[src/rtl/alu_pkg.sv]
// Shared definitions for the ALU control decoder and the iterative execute unit.
// Holds the fixed 4-bit ALUControl code map, the execute FSM state encoding,
// the shift-type encoding and the default datapath width.
package alu_pkg;

    localparam int XLEN_DEF = 32;

    localparam logic [3:0] ALU_AND     = 4'b0000;
    localparam logic [3:0] ALU_OR      = 4'b0001;
    localparam logic [3:0] ALU_ADD     = 4'b0010;
    localparam logic [3:0] ALU_SUB_CMP = 4'b0011;  // SUB used for branch compare
    localparam logic [3:0] ALU_SLL     = 4'b0100;
    localparam logic [3:0] ALU_SRL     = 4'b0101;
    localparam logic [3:0] ALU_SUB     = 4'b0110;
    localparam logic [3:0] ALU_SLT     = 4'b0111;
    localparam logic [3:0] ALU_SLTU    = 4'b1000;
    localparam logic [3:0] ALU_SRA     = 4'b1001;
    localparam logic [3:0] ALU_XOR     = 4'b1010;

    typedef enum logic [1:0] {
        ST_IDLE  = 2'd0,
        ST_SHIFT = 2'd1,
        ST_DONE  = 2'd2
    } state_t;

    typedef enum logic [1:0] {
        SH_SLL = 2'd0,
        SH_SRL = 2'd1,
        SH_SRA = 2'd2
    } shift_t;

    // True for the three codes handled by the iterative shifter.
    function automatic logic is_shift_code(input logic [3:0] code);
        logic r;
        case (code)
            ALU_SLL, ALU_SRL, ALU_SRA: r = 1'b1;
            default:                   r = 1'b0;
        endcase
        return r;
    endfunction

    // Maps a shift code to its shift type; non-shift codes map to SLL (unused).
    function automatic shift_t shift_type_of(input logic [3:0] code);
        shift_t r;
        case (code)
            ALU_SRL: r = SH_SRL;
            ALU_SRA: r = SH_SRA;
            default: r = SH_SLL;
        endcase
        return r;
    endfunction

endpackage

[src/rtl/alu_core.sv]
// Single-cycle combinational ALU datapath: AND/OR/ADD/SUB/SLT/SLTU/XOR.
// Shift codes and undefined codes fall through to ADD; shifts are handled by
// the iterative unit around this core.
// Ports:
//   i_ctrl  - 4-bit ALUControl code
//   i_a     - operand A
//   i_b     - operand B
//   o_y     - combinational result
module alu_core
    import alu_pkg::*;
#(
    parameter int XLEN = XLEN_DEF
) (
    input  logic [3:0]      i_ctrl,
    input  logic [XLEN-1:0] i_a,
    input  logic [XLEN-1:0] i_b,
    output logic [XLEN-1:0] o_y
);

    logic w_lt_s;
    logic w_lt_u;

    // Comparison flags for SLT / SLTU.
    always_comb begin
        w_lt_s = ($signed(i_a) < $signed(i_b));
        w_lt_u = (i_a < i_b);
    end

    // Operation select; ADD/SUB wrap modulo 2^XLEN.
    always_comb begin
        o_y = i_a + i_b;
        case (i_ctrl)
            ALU_AND:              o_y = i_a & i_b;
            ALU_OR:               o_y = i_a | i_b;
            ALU_SUB_CMP, ALU_SUB: o_y = i_a - i_b;
            ALU_SLT:              o_y = {{(XLEN-1){1'b0}}, w_lt_s};
            ALU_SLTU:             o_y = {{(XLEN-1){1'b0}}, w_lt_u};
            ALU_XOR:              o_y = i_a ^ i_b;
            default:              o_y = i_a + i_b;
        endcase
    end

endmodule

[src/rtl/alu_iter_exec.sv]
// Multi-cycle EX-stage execute unit. Non-shift operations finish one cycle
// after acceptance; shifts move the accumulator one bit per cycle, giving a
// latency of shamt+1. Valid/ready handshake on both operand input and result.
// Ports:
//   clk, rst_n            - clock, asynchronous active-low reset
//   in_valid / in_ready   - operand handshake (in_ready high only in IDLE)
//   alu_ctrl, op_a, op_b  - operation code and operands (op_b low bits = shamt)
//   out_valid / out_ready - result handshake (out_valid high only in DONE)
//   result, zero          - registered result and result==0 flag
//   busy                  - high while shifting
module alu_iter_exec
    import alu_pkg::*;
#(
    parameter int XLEN    = XLEN_DEF,
    parameter int SHAMT_W = 5
) (
    input  logic            clk,
    input  logic            rst_n,
    input  logic            in_valid,
    output logic            in_ready,
    input  logic [3:0]      alu_ctrl,
    input  logic [XLEN-1:0] op_a,
    input  logic [XLEN-1:0] op_b,
    output logic            out_valid,
    input  logic            out_ready,
    output logic [XLEN-1:0] result,
    output logic            zero,
    output logic            busy
);

    state_t               r_state;
    state_t               w_next_state;
    logic [XLEN-1:0]      r_acc;
    logic [SHAMT_W-1:0]   r_cnt;
    shift_t               r_shtype;
    logic [XLEN-1:0]      r_result;
    logic                 r_zero;
    logic                 r_in_ready;
    logic                 r_out_valid;
    logic                 r_busy;

    logic [XLEN-1:0]      w_core_y;
    logic [XLEN-1:0]      w_acc_shifted;
    logic [XLEN-1:0]      w_next_result;
    logic [SHAMT_W-1:0]   w_shamt;
    logic                 w_accept;
    logic                 w_start_shift;

    alu_core #(.XLEN(XLEN)) u_core (
        .i_ctrl (alu_ctrl),
        .i_a    (op_a),
        .i_b    (op_b),
        .o_y    (w_core_y)
    );

    // Acceptance and shift-start decode. r_in_ready is only set while IDLE.
    always_comb begin
        w_shamt       = op_b[SHAMT_W-1:0];
        w_accept      = in_valid & r_in_ready;
        w_start_shift = w_accept & is_shift_code(alu_ctrl) & (w_shamt != {SHAMT_W{1'b0}});
    end

    // One-bit step of the accumulator in the latched direction.
    always_comb begin
        w_acc_shifted = r_acc;
        case (r_shtype)
            SH_SLL:  w_acc_shifted = {r_acc[XLEN-2:0], 1'b0};
            SH_SRL:  w_acc_shifted = {1'b0, r_acc[XLEN-1:1]};
            SH_SRA:  w_acc_shifted = {r_acc[XLEN-1], r_acc[XLEN-1:1]};
            default: w_acc_shifted = r_acc;
        endcase
    end

    // Next-state and next-result logic.
    always_comb begin
        w_next_state  = r_state;
        w_next_result = r_result;
        case (r_state)
            ST_IDLE: begin
                if (w_start_shift) begin
                    w_next_state = ST_SHIFT;
                end else if (w_accept) begin
                    w_next_state = ST_DONE;
                    // A zero-amount shift passes op_a straight through.
                    w_next_result = is_shift_code(alu_ctrl) ? op_a : w_core_y;
                end else begin
                    w_next_state = ST_IDLE;
                end
            end
            ST_SHIFT: begin
                if (r_cnt == {{(SHAMT_W-1){1'b0}}, 1'b1}) begin
                    w_next_state  = ST_DONE;
                    w_next_result = w_acc_shifted;
                end else begin
                    w_next_state = ST_SHIFT;
                end
            end
            ST_DONE: begin
                if (out_ready) begin
                    w_next_state = ST_IDLE;
                end else begin
                    w_next_state = ST_DONE;
                end
            end
            default: begin
                w_next_state = ST_IDLE;
            end
        endcase
    end

    // State, result and registered handshake/status outputs.
    always_ff @(posedge clk or negedge rst_n) begin
        if (!rst_n) begin
            r_state     <= ST_IDLE;
            r_result    <= {XLEN{1'b0}};
            r_zero      <= 1'b0;
            r_in_ready  <= 1'b0;
            r_out_valid <= 1'b0;
            r_busy      <= 1'b0;
        end else begin
            r_state     <= w_next_state;
            r_result    <= w_next_result;
            r_zero      <= (w_next_result == {XLEN{1'b0}});
            r_in_ready  <= (w_next_state == ST_IDLE);
            r_out_valid <= (w_next_state == ST_DONE);
            r_busy      <= (w_next_state == ST_SHIFT);
        end
    end

    // Shift accumulator, remaining-count and latched shift type.
    always_ff @(posedge clk or negedge rst_n) begin
        if (!rst_n) begin
            r_acc    <= {XLEN{1'b0}};
            r_cnt    <= {SHAMT_W{1'b0}};
            r_shtype <= SH_SLL;
        end else if (w_start_shift) begin
            r_acc    <= op_a;
            r_cnt    <= w_shamt;
            r_shtype <= shift_type_of(alu_ctrl);
        end else if (r_state == ST_SHIFT) begin
            r_acc    <= w_acc_shifted;
            r_cnt    <= r_cnt - {{(SHAMT_W-1){1'b0}}, 1'b1};
            r_shtype <= r_shtype;
        end else begin
            r_acc    <= r_acc;
            r_cnt    <= r_cnt;
            r_shtype <= r_shtype;
        end
    end

    assign in_ready  = r_in_ready;
    assign out_valid = r_out_valid;
    assign result    = r_result;
    assign zero      = r_zero;
    assign busy      = r_busy;

endmodule

[config.mk]
export PLATFORM = ihp-sg13g2
export DESIGN_NAME = alu_iter_exec
export DESIGN_NICKNAME = d
export VERILOG_FILES = /design/src/rtl/alu_pkg.sv /design/src/rtl/alu_core.sv /design/src/rtl/alu_iter_exec.sv
export SDC_FILE = /design/constraint.sdc
export NUM_CORES = 1
export LEC_CHECK = 0
export BUFFER_PORTS_ARGS = -buffer_cell sg13g2_buf_4
export CAP_MARGIN = 10
export CORE_ASPECT_RATIO = 0.6
export CORE_MARGIN = 25
export CORE_UTILIZATION = 42
export CTS_CLUSTER_DIAMETER = 100
export CTS_CLUSTER_SIZE = 7
export DETAILED_ROUTE_END_ITERATION = 16
export PLACE_DENSITY = 0.63
export SLEW_MARGIN = 20
export SYNTH_ARGS = -nofsm -noshare
export SYNTH_HDL_FRONTEND = slang
export SYNTH_SLANG_ARGS = --single-unit
[constraint.sdc]
create_clock -name clk -period 3.1 [get_ports clk]
set_clock_uncertainty 0.2 [all_clocks]
set_input_delay 0.62 -clock clk [delete_from_list [all_inputs] [get_ports clk]]
set_output_delay 0.62 -clock clk [all_outputs]
set_load 0.005 [all_outputs]
==> results.toml, run 1 <==
[timing]
setup_viol = 4
layout_setup_ws_ns = -0.207
max_slew_margin_pct = 84.2
period_needed_ns = 3.31
fmax_ghz = 0.302
drv_fanout = 1
fin_crit_sh_pct = 107
rsz0062_at_grt = "true"
finalHoldViolations = 0
fin_tns_setup_ns = -0.317
final_max_slew_viol_count = 0
whs_ns = 0.139
worst_slew_pin_slew_ns = 0.395

[logic_synthesis]
yosys.cell_types.count = 39
synth_area_leaders = "dfrbpq_1 20%, o21ai_1 13%, a21oi_1 6.7%"
avgSynthCellArea_um2 = 11.4
syn_inst = 1630
ys_warn_count = 1
synth-seq-cells = 75
synth_top_area_share_pct = 19.7
yosysTopAreaCell = "dfrbpq_1"
netlist_area_mm2 = 0.0187
ys_seq_area_share_pct = 19.7
synth_fp_nets = 1702

[outcome]
violations = "max-fanout violations, negative setup slack"
status = "finished, violations left"

[power_and_ir_drop]
p_per_area_mw_per_mm2 = 261
ir_worst_vdd_uv = 7030
power.total_mw = 6.06
p_seq_share_pct = 35.7
switching_power_mw = 2.07
swShare_pct = 34.1
p_leak_nw = 1370
combPwrFrac_pct = 46.0
p_int_mw = 3.99
clockPowerShare_pct = 18.3

[route]
drc = 0
firstDrtPassIters = 5
post_drt_wl_per_cell_um = 29.1
ant_nets = 0
vias = 13100
totalWireLength_um = 59900
drtIter0Drc = 885
vias_per_cell = 6.35

[floorplanning]
die_height_um = 213
die_w_um = 322
die_area_mm2 = 0.0687
pin_count = 108
taps = 0
rows = 42
core_mm2 = 0.0431
initial_core_util_pct = 43.3

[worst_setup_path]
cp_slowest_stage_delay_ns = 0.24
r2r_setup_slack_ns = 0.12
worst_ep_arrival_time_ns = 3.27
worst-path-max-fanout = 4
crit_chain = "buf_4 > o21ai_1 > a221oi_1 > buf_2 > o21ai_1 > buf_2 > buf_1 > a21oi_1 > o21ai_1 > a21o_1 > nand3_1 > buf_1 > or4_1 > nor4_2 > nand4_1 > or4_1 > nor4_2 > nand4_1 > or4_1 > nor4_2"
critical_path.slowest_cell = "or4_1"
critical_path.startpoint_type = "input port"
cp-end-kind = "register"
worstSetupPathType = "input port to register"
cp_data_required_time_ns = 3.06

[placed_design]
gp_congestion = 0.549
dp_slack_ns = -0.523
dp_cells = 1973
hpwl_um = 50200
io_buffers = 107
place_area_mm2 = 0.0215

[cells_and_area]
drive_gt1_share_pct = 11.4
fin_cells = 2060
final_nets = 2129
syn2layout_area_growth_pct = 24.4
final_core_util_pct = 53.9
n_antenna_cell = 0
finish.instance_area_mm2 = 0.0232

[clock_network]
clkTransAtPathRegs_ns = 0.03
cts.root.buffer_cell = "buf_8"
cts_sinks = 75
cts_tree = "built"
htreeDepth = 4
cts_made_buffers = 17
clkLatencyLatePin_ns = 0.30
holdBufCountCts = 0
clockBufferDepth = 2

[global_route]
grt_max_degree = 17
grt_pass1_vias = 13100
grt_antenna_before_repair = 0
grt_overflow = 0
track_usage_pct = 11.2
grt_pass1_wl_um = 89200

[flow_run]
maxCapViolations = 0

[min_path]
hold_class = "register to register"
-- sequential cells by signal, summed over array words and instances (netlist names) --
register	flops
in_ready	1
zero	1
result	32
r_shtype	2
out_valid	1
r_state	1
r_acc	32
r_cnt	5
-- path summary, 6_finish.rpt --
kind                                   end  depth (start not counted)       from
min in group asynchronous         r_cnt[2]                          1      rst_n
max in group asynchronous       result[25]                          4      rst_n
worst min register to register  r_state[0]                          1  out_valid
worst min-delay path            r_state[0]                          1  out_valid
worst max-delay path                  zero                         20    op_a[2]
worst max register to register  result[26]                         20   r_cnt[2]
-- worst max-delay path, delay by kind of cell --
| family | cells | cell delay [ns] |
|---|---|---|
| AOI/OAI and AO/OA | 6 | 0.73 |
| and+or+nand+nor | 9 | 1.42 |
| buffers and inverters | 5 | 0.50 |
-- area by class of cell --
class | instances | area [um^2]
fillers | 2600 | 19900
multi-input cells | 1294 | 12700
repair buffers | 613 | 5770
flip-flops and latches | 75 | 3670
clock buffers | 17 | 749
inverters | 56 | 310
clock inverters | 5 | 27.2
-- synthesized netlist by cell type, drive strengths merged --
master  count
o21ai     261
buf       205
nand2     159
a21oi     141
nor2      108
nand3      91
dfrbpq     75
nand2b     74
inv        56
and2       53
nor2b      51
a22oi      50
nor3       41
a221oi     38
or2        37
xnor2      37
a21o       29
mux2       27
xor2       26
nand4      17
nor4       14
or3        11
and3       10
or4         8
nand3b      7
and4        4
-- placed cells by master (no fill, tap or decap), types with 7 or more instances in the layout --
master / instances
nor3_1: 39
or3_1: 11
nor2b_1: 47
dfrbpq_1: 75
nand2b_1: 72
xnor2_1: 37
nand3_1: 91
a21oi_2: 9
nor4_2: 8
a221oi_1: 38
nand3b_1: 7
mux2_1: 26
nand2_1: 156
a21oi_1: 132
buf_16: 22
inv_1: 60
or2_1: 37
nand4_1: 17
buf_4: 104
nor2_1: 104
a21o_1: 29
and3_1: 10
and2_1: 53
buf_8: 15
buf_1: 431
xor2_1: 26
buf_2: 58
or4_1: 8
o21ai_1: 261
a22oi_1: 50
-- metal layers --
layer	global-route usage (%)	wire length (um)
Metal5	0.320	728
Metal4	0.263	2440
Metal3	22.8	33000
Metal2	21.2	23800
-- power groups by stage --
stage | sequential (mW) | combinational (mW) | clock (mW)
final | 2.16 | 2.79 | 1.11
after global routing | 2.19 | 3.02 | 1.16
after CTS | 2.16 | 2.62 | 1.12
after detailed placement | 2.17 | 2.49 | 0
after global placement | 2.16 | 2.45 | 0
after floorplan | 2.05 | 1.54 | 0
-- cells by family after synthesis --
kind of cell / after synthesis / synth area share, %
xor gates and xnor gates: 63 / 4.90
buffers and inverters: 261 / 12.8
and+or+nand+nor: 685 / 32.4
muxes: 27 / 2.64
DFF: 75 / 19.7
AOI/OAI and AO/OA: 519 / 27.5
-- timing repair --
item                                    4_1_cts  5_1_grt
hold endpoints to repair                      0        0
endpoints found under the setup margin        2        7
pin swaps                                    46       57
setup buffers                                59       27
gates cloned                                  0        0
gates resized for setup                      23       45
(Power assumes the default switching activity.)
==> inputs of run 2 (changes only) <==
--- a/config.mk
+++ b/config.mk
@@ -15,3 +15,3 @@
 export DETAILED_ROUTE_END_ITERATION = 16
-export PLACE_DENSITY = 0.63
+export PLACE_DENSITY = 0.72
 export SLEW_MARGIN = 20
--- a/constraint.sdc
+++ b/constraint.sdc
@@ -4,2 +4,2 @@
 set_output_delay 0.62 -clock clk [all_outputs]
-set_load 0.005 [all_outputs]
+set_load 0.01 [all_outputs]
==> results.toml, run 2 (same netlist as run 1, synthesis figures left out) <==
[clock_network]
htreeDepth = 4
cts_made_buffers = 17
clockBufferDepth = 2
clkLatencyLatePin_ns = 0.30
clkTransAtPathRegs_ns = 0.03
cts_tree = "built"
cts.root.buffer_cell = "buf_8"
cts_sinks = 75

[timing]
max_slew_margin_pct = 86.0
layout_setup_ws_ns = -0.146
fmax_ghz = 0.308
fin_crit_sh_pct = 105
finalHoldViolations = 0
worst_slew_pin_slew_ns = 0.351
rsz0062_at_grt = "true"
period_needed_ns = 3.25
whs_ns = 0.134
final_max_slew_viol_count = 0
setup_viol = 2
drv_fanout = 1

[global_route]
grt_pass1_wl_um = 89900
track_usage_pct = 11.2
grt_pass1_vias = 13100
grt_antenna_before_repair = 0
grt_overflow = 0
grt_max_degree = 17

[worst_setup_path]
worst-path-max-fanout = 3
worstSetupPathType = "input port to register"
cp_data_required_time_ns = 3.06
cp-end-kind = "register"
worst_ep_arrival_time_ns = 3.20
critical_path.startpoint_type = "input port"

[floorplanning]
initial_core_util_pct = 43.3
pin_count = 108
die_height_um = 213
die_w_um = 322
taps = 0
core_mm2 = 0.0431
rows = 42
die_area_mm2 = 0.0687

[route]
drc = 0
vias_per_cell = 6.53
ant_nets = 0
vias = 13300
post_drt_wl_per_cell_um = 29.3
totalWireLength_um = 59600
firstDrtPassIters = 7
drtIter0Drc = 954

[cells_and_area]
final_nets = 2106
layout_common_cells = "434 x buf_1, 261 x o21ai_1, 157 x nand2_1"
layout.cells.most_common = "buf_1"
n_antenna_cell = 0
fin_cells = 2037
finish.instance_area_mm2 = 0.0227
syn2layout_area_growth_pct = 21.8
final_core_util_pct = 52.8
drive_gt1_share_pct = 9.97

[outcome]
violations = "max-fanout violations, negative setup slack"
status = "finished, violations left"

[flow_run]
maxCapViolations = 0

[power_and_ir_drop]
p_leak_nw = 1400
combPwrFrac_pct = 45.6
clockPowerShare_pct = 18.3
power.total_mw = 6.03
p_int_mw = 3.92
p_per_area_mw_per_mm2 = 265
switching_power_mw = 2.11
swShare_pct = 35.0
p_seq_share_pct = 36.1
ir_worst_vdd_uv = 8900

[placed_design]
gp_congestion = 0.538
dp_cells = 1959
place_area_mm2 = 0.0214
hpwl_um = 49500
io_buffers = 107

[min_path]
hold_class = "register to register"
==> run 2: metrics by stage <==
stage / setup TNS [ns] / setup WS [ns]
finish: -0.182 / -0.146
global route: -0.508 / -0.257
CTS: -0.0425 / -0.0236
detailed placement: -1.03 / -0.389
global placement: -0.746 / -0.342
floorplan: -0.0118 / -0.0118
==> run 2: final cells by class <==
| class | instances | area [um^2] |
|---|---|---|
| clock buffer | 17 | 749 |
| clock inverter | 5 | 27.2 |
| fill | 2577 | 20300 |
| inverter | 56 | 310 |
| multi-input combinational | 1294 | 12600 |
| sequential | 75 | 3670 |
| timing repair buffer | 590 | 5320 |
==> run 2: timing repair <==
action	in CTS	in global routing
setup buffers	47	23
pin swaps	28	45
endpoints found under the setup margin	1	6
hold buffers	0	0
endpoints found under the hold margin	0	0
resized for setup	10	11
==> run 2: worst paths after layout <==
check | from | end | slack (ns) | cells past startpoint
setup / recovery | op_a[0] | zero | -0.15 | 21
hold / removal | out_valid | r_state[0] | 0.13 | 1
setup reg to reg | r_cnt[2] | zero | 0.17 | 15
hold reg to reg | out_valid | r_state[0] | 0.13 | 1
max in group asynchronous | rst_n | zero | 1.63 | 4
min in group asynchronous | rst_n | r_acc[1] | 0.31 | 1
==> run 2: worst max-delay path, cell delays in order <==
cell and delay (ns):
buf_16 0.06, buf_1 0.06, a21oi_1 0.10, a221oi_1 0.09
buf_2 0.12, buf_1 0.07, o21ai_1 0.12, buf_2 0.12
buf_1 0.07, a21oi_1 0.06, o21ai_1 0.10, a21o_1 0.13
nand3_1 0.13, or4_1 0.26, nor4_2 0.18, nand4_1 0.13
or4_1 0.22, nor4_2 0.12, nand4_1 0.13, or4_1 0.22
nor4_2 0.09
==> run 2: routing by layer <==
metal | global-route usage (%) | part of all wire (%) | wire length, um
Metal2 | 22.8 | 41 | 24300
Metal3 | 21.6 | 52 | 31100
Metal4 | 0.276 | 6.1 | 3610
Metal5 | 0.120 | 0.99 | 591
==> run 2: power groups by stage <==
| stage | Sequential, mW | Combinational, mW | Clock [mW] |
|---|---|---|---|
| 6_report | 2.17 | 2.75 | 1.10 |
| 3_3_place_gp | 2.17 | 2.45 | 0 |
| 2_1_floorplan | 2.08 | 1.54 | 0 |
| 3_5_place_dp | 2.18 | 2.52 | 0 |
| 4_1_cts | 2.17 | 2.65 | 1.10 |
| 5_1_grt | 2.21 | 2.96 | 1.14 |
==> inputs of run 3 (changes only) <==
CORE_MARGIN = 20   (was 25)
==> results.toml, run 3 (same netlist as run 1, synthesis figures left out) <==
[timing]
finalHoldViolations = 0
period_needed_ns = 3.18
layout_setup_ws_ns = -0.0823
drv_fanout = 1
fin_tns_setup_ns = -0.0950
final_max_slew_viol_count = 0
rsz0062_at_grt = "true"
fmax_ghz = 0.314
worst_slew_pin_slew_ns = 0.379
max_slew_margin_pct = 84.9
setup_viol = 2
fin_crit_sh_pct = 103

[worst_setup_path]
worst_ep_arrival_time_ns = 3.15
worstSetupPathType = "input port to register"
critical_path.slowest_cell = "mux2_2"
path_delay_family = "compound AO/OA/AOI/OAI gates"
cp_slowest_stage_delay_ns = 0.24
critical_path.startpoint_type = "input port"
cp_data_required_time_ns = 3.07
crit_chain = "buf_16 > nor2b_2 > a221oi_1 > and4_2 > o21ai_1 > buf_2 > buf_2 > a21oi_2 > a221oi_1 > buf_2 > o21ai_1 > mux2_2 > a21oi_2 > nand2_2 > a221oi_1 > nor4_2 > mux2_1 > nand4_1 > nor4_2"
worst-path-max-fanout = 5
cp-end-kind = "register"
path_buf_inv = 4

[clock_network]
htreeDepth = 4
cts_sinks = 75
clkLatencyLatePin_ns = 0.30
clkTransAtPathRegs_ns = 0.03
cts.root.buffer_cell = "buf_8"
clockBufferDepth = 2
cts_made_buffers = 17
cts_tree = "built"

[global_route]
grt_max_degree = 17
grt_pass1_wl_um = 86800
track_usage_pct = 11.6
grt_pass1_vias = 13000
grt_overflow = 0
grt_antenna_before_repair = 0

[cells_and_area]
drive_gt1_share_pct = 10.0
n_antenna_cell = 0
layout_common_cells = "411 x buf_1, 261 x o21ai_1, 157 x nand2_1"
fillers = 2591
layout.cells.most_common = "buf_1"
syn2layout_area_growth_pct = 21.0
fin_cells = 2011
final_nets = 2080

[power_and_ir_drop]
p_seq_share_pct = 36.7
switching_power_mw = 2.04
p_per_area_mw_per_mm2 = 262
ir_worst_vdd_uv = 3940
swShare_pct = 34.6
p_int_mw = 3.86
p_leak_nw = 1410
combPwrFrac_pct = 44.4
power.total_mw = 5.91
clockPowerShare_pct = 18.9

[route]
firstDrtPassIters = 5
vias = 13000
totalWireLength_um = 57600
wl_metal3_um = 30900
drc = 0
routed-wl-metal4_um = 2970
top_layer = "Metal5"
vias_per_cell = 6.45
drtIter0Drc = 939
post_drt_wl_per_cell_um = 28.6
wl_metal2_um = 23200
ant_nets = 0

[min_path]
hold_class = "register to register"

[placed_design]
dp_slack_ns = -0.373
dp_cells = 1966
gp_congestion = 0.577
hpwl_um = 48700
io_buffers = 107

[floorplanning]
pin_count = 108
die_w_um = 312
die_area_mm2 = 0.0634
core_mm2 = 0.0431
rows = 42
die_height_um = 203
taps = 0
initial_core_util_pct = 43.2

[outcome]
status = "finished, violations left"
violations = "max-fanout violations, negative setup slack"

[flow_run]
maxCapViolations = 0
run 3: repair_timing:
item	CTS	global route
setup buffers	14	9
setup endpoints to repair	1	2
hold buffers	0	0
gates resized for setup	7	24
pin swaps	30	30
endpoints found under the hold margin	0	0
run 3: per-stage QoR:
stage	utilization [%]	hold WS, ns	cell area [um^2]
floorplan	-	0.114	18700
global placement	49.6	0.119	21400
detailed placement	49.6	0.124	21400
CTS	51.7	0.133	22300
global route	52.3	0.151	22600
finish	52.3	0.133	22600
run 3: cell type report:
class / instances / area (um^2) / share of cell area, %
Timing Repair Buffer: 564 / 5160 / 22.9
Clock buffer: 17 / 749 / 3.32
Sequential cell: 75 / 3670 / 16.3
Clock inverter: 5 / 27.2 / 0.121
Inverter: 56 / 310 / 1.38
Multi-Input combinational cell: 1294 / 12600 / 56.0
run 3: path summary, 6_finish.rpt:
path,cells past startpoint,start,slack (ns),to
setup / recovery,19,op_b[0],-0.08,zero
hold / removal,1,out_valid,0.13,r_state[0]
setup reg to reg,17,r_shtype[1],0.26,zero
hold reg to reg,1,out_valid,0.13,r_state[0]
max in group asynchronous,4,rst_n,1.60,result[17]
min in group asynchronous,1,rst_n,0.34,r_acc[12]
run 3: power by group through the flow:
| stage | clock [mW] | combinational [mW] | sequential, mW |
|---|---|---|---|
| detailed placement | 0 | 2.50 | 2.17 |
| finish | 1.12 | 2.62 | 2.17 |
| CTS | 1.11 | 2.54 | 2.17 |
| floorplan | 0 | 1.54 | 2.08 |
| global route | 1.15 | 2.83 | 2.20 |
| global placement | 0 | 2.42 | 2.17 |
run 3: per-layer routing:
| metal | vias up | global-route usage, % |
|---|---|---|
| Metal2 | 5871 | 22.7 |
| Metal4 | 42 | 0.296 |
| Metal1 | 6436 | - |
| Metal5 | - | 0.268 |
| Metal3 | 620 | 23.0 |
